File: config.mk
export PLATFORM = asap7
export DESIGN_NAME = regfile_sb
export DESIGN_NICKNAME = d
export VERILOG_FILES = /design/src/rtl/regfile_sb.sv
export SDC_FILE = /design/constraint.sdc
export NUM_CORES = 2
export LEC_CHECK = 0
export ABC_CLOCK_PERIOD_IN_PS = 1060
export BUFFER_PORTS_ARGS = -buffer_cell BUFx2_ASAP7_75t_R
export CAP_MARGIN = 20
export CORE_MARGIN = 1
export CORE_UTILIZATION = 34
export CORNER = TC
export CTS_CLUSTER_DIAMETER = 10
export DETAILED_ROUTE_END_ITERATION = 16
export GPL_TIMING_DRIVEN = 0
export PLACE_DENSITY = 0.59
export RECOVER_POWER = 25
export SLEW_MARGIN = 25
export SYNTH_ARGS = -nofsm -noshare
export SYNTH_HDL_FRONTEND = slang
export SYNTH_SLANG_ARGS = --single-unit
File: constraint.sdc
# times in ps, capacitances in fF
create_clock -name clk -period 1060 [get_ports clk]
set_input_delay 212 -clock clk [delete_from_list [all_inputs] [get_ports clk]]
set_output_delay 212 -clock clk [all_outputs]
set_load 5 [all_outputs]
File: src/rtl/regfile_sb.sv
// rtl/regfile_sb.sv - register file with write-through bypass, debug port and busy scoreboard
module regfile_sb #(
  parameter int DATA_W   = 32,
  parameter int ADDR_W   = 5,
  parameter int ZERO_REG = 1
) (
  input  logic              clk,
  input  logic              rst,
  input  logic [ADDR_W-1:0] ra1,
  input  logic [ADDR_W-1:0] ra2,
  output logic [DATA_W-1:0] rd1,
  output logic [DATA_W-1:0] rd2,
  input  logic              we,
  input  logic [ADDR_W-1:0] wa,
  input  logic [DATA_W-1:0] wd,
  input  logic              iss_valid,
  input  logic [ADDR_W-1:0] iss_rd,
  output logic              busy1,
  output logic              busy2,
  input  logic [ADDR_W-1:0] dbg_addr,
  output logic [DATA_W-1:0] dbg_data
);

  localparam int DEPTH = 1 << ADDR_W;
  localparam bit ZR    = (ZERO_REG != 0);

  logic [DATA_W-1:0] r_regs [DEPTH];
  logic [DEPTH-1:0]  r_busy;

  logic w_wr_ok;
  logic w_iss_ok;
  logic w_ra1_zero;
  logic w_ra2_zero;

  assign w_wr_ok    = we && !(ZR && (wa == '0));
  assign w_iss_ok   = iss_valid && !(ZR && (iss_rd == '0));
  assign w_ra1_zero = ZR && (ra1 == '0);
  assign w_ra2_zero = ZR && (ra2 == '0);

  // Issue is applied after write-back clear so a same-edge issue keeps the bit set.
  always_ff @(posedge clk) begin
    if (rst) begin
      for (int i = 0; i < DEPTH; i++) begin
        r_regs[i] <= '0;
      end
      r_busy <= '0;
    end else begin
      if (w_wr_ok) begin
        r_regs[wa] <= wd;
      end
      if (we) begin
        r_busy[wa] <= 1'b0;
      end
      if (w_iss_ok) begin
        r_busy[iss_rd] <= 1'b1;
      end
    end
  end

  always_comb begin
    rd1 = r_regs[ra1];
    if (w_ra1_zero) begin
      rd1 = '0;
    end else if (w_wr_ok && (wa == ra1)) begin
      rd1 = wd;
    end
  end

  always_comb begin
    rd2 = r_regs[ra2];
    if (w_ra2_zero) begin
      rd2 = '0;
    end else if (w_wr_ok && (wa == ra2)) begin
      rd2 = wd;
    end
  end

  assign busy1    = r_busy[ra1] && !(we && (wa == ra1));
  assign busy2    = r_busy[ra2] && !(we && (wa == ra2));
  assign dbg_data = r_regs[dbg_addr];

endmodule

==> run summary <==
First-pass GRT wire length = 77500 µm
Mapped Cells = 9100
Starting density of the core = 34.1%
Total gr overflow = 0
Die area = 3370 µm²
CP arrival = 686 ps
Crit path time final = 898 ps
DRC errors left = 0
Core area = 3130 µm²
CP Launch Type = input port
WL/cell = 6.28 µm
Post-Route WL = 62800 µm
Skew-Pair Late Insertion Delay = 110 ps
Sequential-to-total area share from yosys stat = 28.0%
Final net count = 9382
Worst Setup End Kind = output pin
Most common cell after layout, fill and taps aside = NAND2x1
Port Buf Inserts = 145
Multi-input gate area = 663 µm²
Clk sinks = 1024
Number of synthesis warnings = 1
# H-tree levels = 3
Hold WC Path Type = flop to flop
Clk buf depth = 3
DR pass1 iterations = 5
Ant diodes = 0
Num CTS Buffers = 74
Overall Global Routing Usage = 21.1%
Final Slew Violations = 0
Most frequent cells in the layout = NAND2x1, OA21x2, BUFx2
Setup_tns = 0 ps
Syn nets = 9161
IO Count = 159
Crit path max fanout = 10
Peak VDD IR = 0.00181 V
Post-synthesis area per instance = 0.117 µm²
Vias per cell = 11.2
CP Data Required Time = 848 ps
Synthesis-stage register bit count = 1024
Routability cong. = 0.856
DR vias = 112k
Hold Worst Slack = 67.2 ps
Cell variety after synth = 40
Vias in the first global route = 84.7k
Final Power = 0.00330 W
Clk root buf = BUFx16f
Reg area = 299 µm²
Count of final setup violators = 0
Die Wd = 58.1 µm
Setup CP Type = input port to output pin
CTS tree = built
Layout Area Growth over Synthesis = 7.02%
Post-CTS Setup Bufs = 0
Max-cap violations = 0
Status = finished, final reports clean
Final HPWL DP = 50000 µm
Share of cells above drive strength 1 = 42.5%
Fill count = 15.2k
Rows = 207
Max Clk Rate = 1.11 GHz
P per Cell Area = 2890 nW/µm²
Largest net degree at the start of global routing = 25
CTS Hold Bufs = 0
Max-slew headroom = 52.3%
Tcrit/Tclk final = 84.7%
Hold Fails Final Rpt = 0
Final Skew = 0 ps
Cts repair resizes = 0
CTS clk-pin slew, worst paths = 15 ps
Synthesized area = 1070 µm²
DR iter-0 viols = 3969
RSZ-0062 raised after global routing = no
Die height = 58.1 µm
Remaining antenna violation count after routing = 0
Worst slew pin tran = 153 ps
P_leak = 1110 nW
## cells by family after synthesis
| kind of cell | Yosys count | share of synthesized area (%) |
|---|---|---|
| and+or+nand+nor | 2181 | 18.2 |
| xor gates and xnor gates | 3 | 0.0450 |
| buffers and inverters | 1649 | 9.86 |
| DFF | 1024 | 28.0 |
| AOI/OAI and AO/OA | 4243 | 44.0 |
## area by class of cell
class / instances / area share, %
Multi-Input combinational cell: 6427 / 58.0
Sequential cell: 1024 / 26.1
Buffer: 1016 / 6.75
Clock buffer: 99 / 3.26
Inverter: 633 / 2.43
Tap cell: 623 / 1.59
Timing Repair Buffer: 145 / 0.925
Clock inverter: 35 / 0.893
## flip-flops by register name, summed over array words and instances, names as in the netlist
name / cells
r_regs: 992
r_busy: 32
## worst max-delay path, stage by stage
cell	delay, ps
BUFx3	23
INVx1	67
BUFx3	56
BUFx2	63
AO21x1	34
NAND2x1	12
AO221x1	51
OA211x2	57
AO21x1	37
BUFx2	36
## synthesized netlist by cell type, drive strengths merged
master / count / area share [%]
NAND2: 1330 / 11
OA21: 1268 / 12
DFFHQN: 1024 / 28
OA211: 1020 / 11
BUF: 1016 / 7.3
OAI21: 905 / 9.9
INV: 633 / 2.6
AO21: 600 / 4.9
AND2: 295 / 2.4
OR3: 221 / 1.8
AO22: 163 / 2.0
AND3: 125 / 1.0
OR4: 85 / 0.81
AO221: 80 / 1.1
AO32: 71 / 0.78
NOR2: 54 / 0.44
AOI22: 51 / 0.70
OR2: 38 / 0.31
AND4: 23 / 0.22
AO33: 20 / 0.27
OA31: 19 / 0.39
OA22: 13 / 0.18
AOI21: 12 / 0.13
AOI211: 11 / 0.18
AOI221: 9 / 0.17
AND5: 5 / 0.055
NAND3: 2 / 0.030
OR5: 2 / 0.022
XNOR2: 2 / 0.030
AO222: 1 / 0.016
NOR3: 1 / 0.015
XOR2: 1 / 0.015
## routing by layer
| layer | routed length (µm) | up-vias | track usage, % | share of wire [%] |
|---|---|---|---|---|
| M1 | - | 32600 | - | - |
| M2 | 16800 | 58500 | 38.6 | 27 |
| M3 | 24700 | 15700 | 36.1 | 39 |
| M4 | 13600 | 4147 | 17.7 | 22 |
| M5 | 6720 | 738 | 12.9 | 11 |
| M6 | 930 | 50 | 0.959 | 1.5 |
| M7 | 65 | - | 0.0196 | 0.10 |
## final timing paths
kind	startpoint	to	slack [ps]	depth (start not counted)
max	dbg_addr[0]	dbg_data[19]	162	10
min	r_regs[22][14]	r_regs[22][14]	67	2
max reg2reg	r_regs[27][23]	r_regs[27][23]	914	2
min reg2reg	r_regs[22][14]	r_regs[22][14]	67	2
## through the flow
step / setup WS [ps] / cell area [µm²] / utilization [%] / instances
2_1_floorplan: 390 / 1070 / - / 9100
3_3_place_gp: 205 / 1100 / 35.0 / 9868
3_5_place_dp: 213 / 1100 / 35.0 / 9868
4_1_cts: 213 / 1140 / 36.6 / 10000
5_1_grt: 198 / 1140 / 36.5 / 10000
6_report: 162 / 1140 / 36.5 / 10000
## report_power, final
group          internal, W  switching, W  leakage (nW)  total, W
sequential         0.00117     0.0000244           225   0.00119
clock             0.000822      0.000536          67.7   0.00136
combinational     0.000256      0.000491           820  0.000748
(Power assumes the default switching activity.)
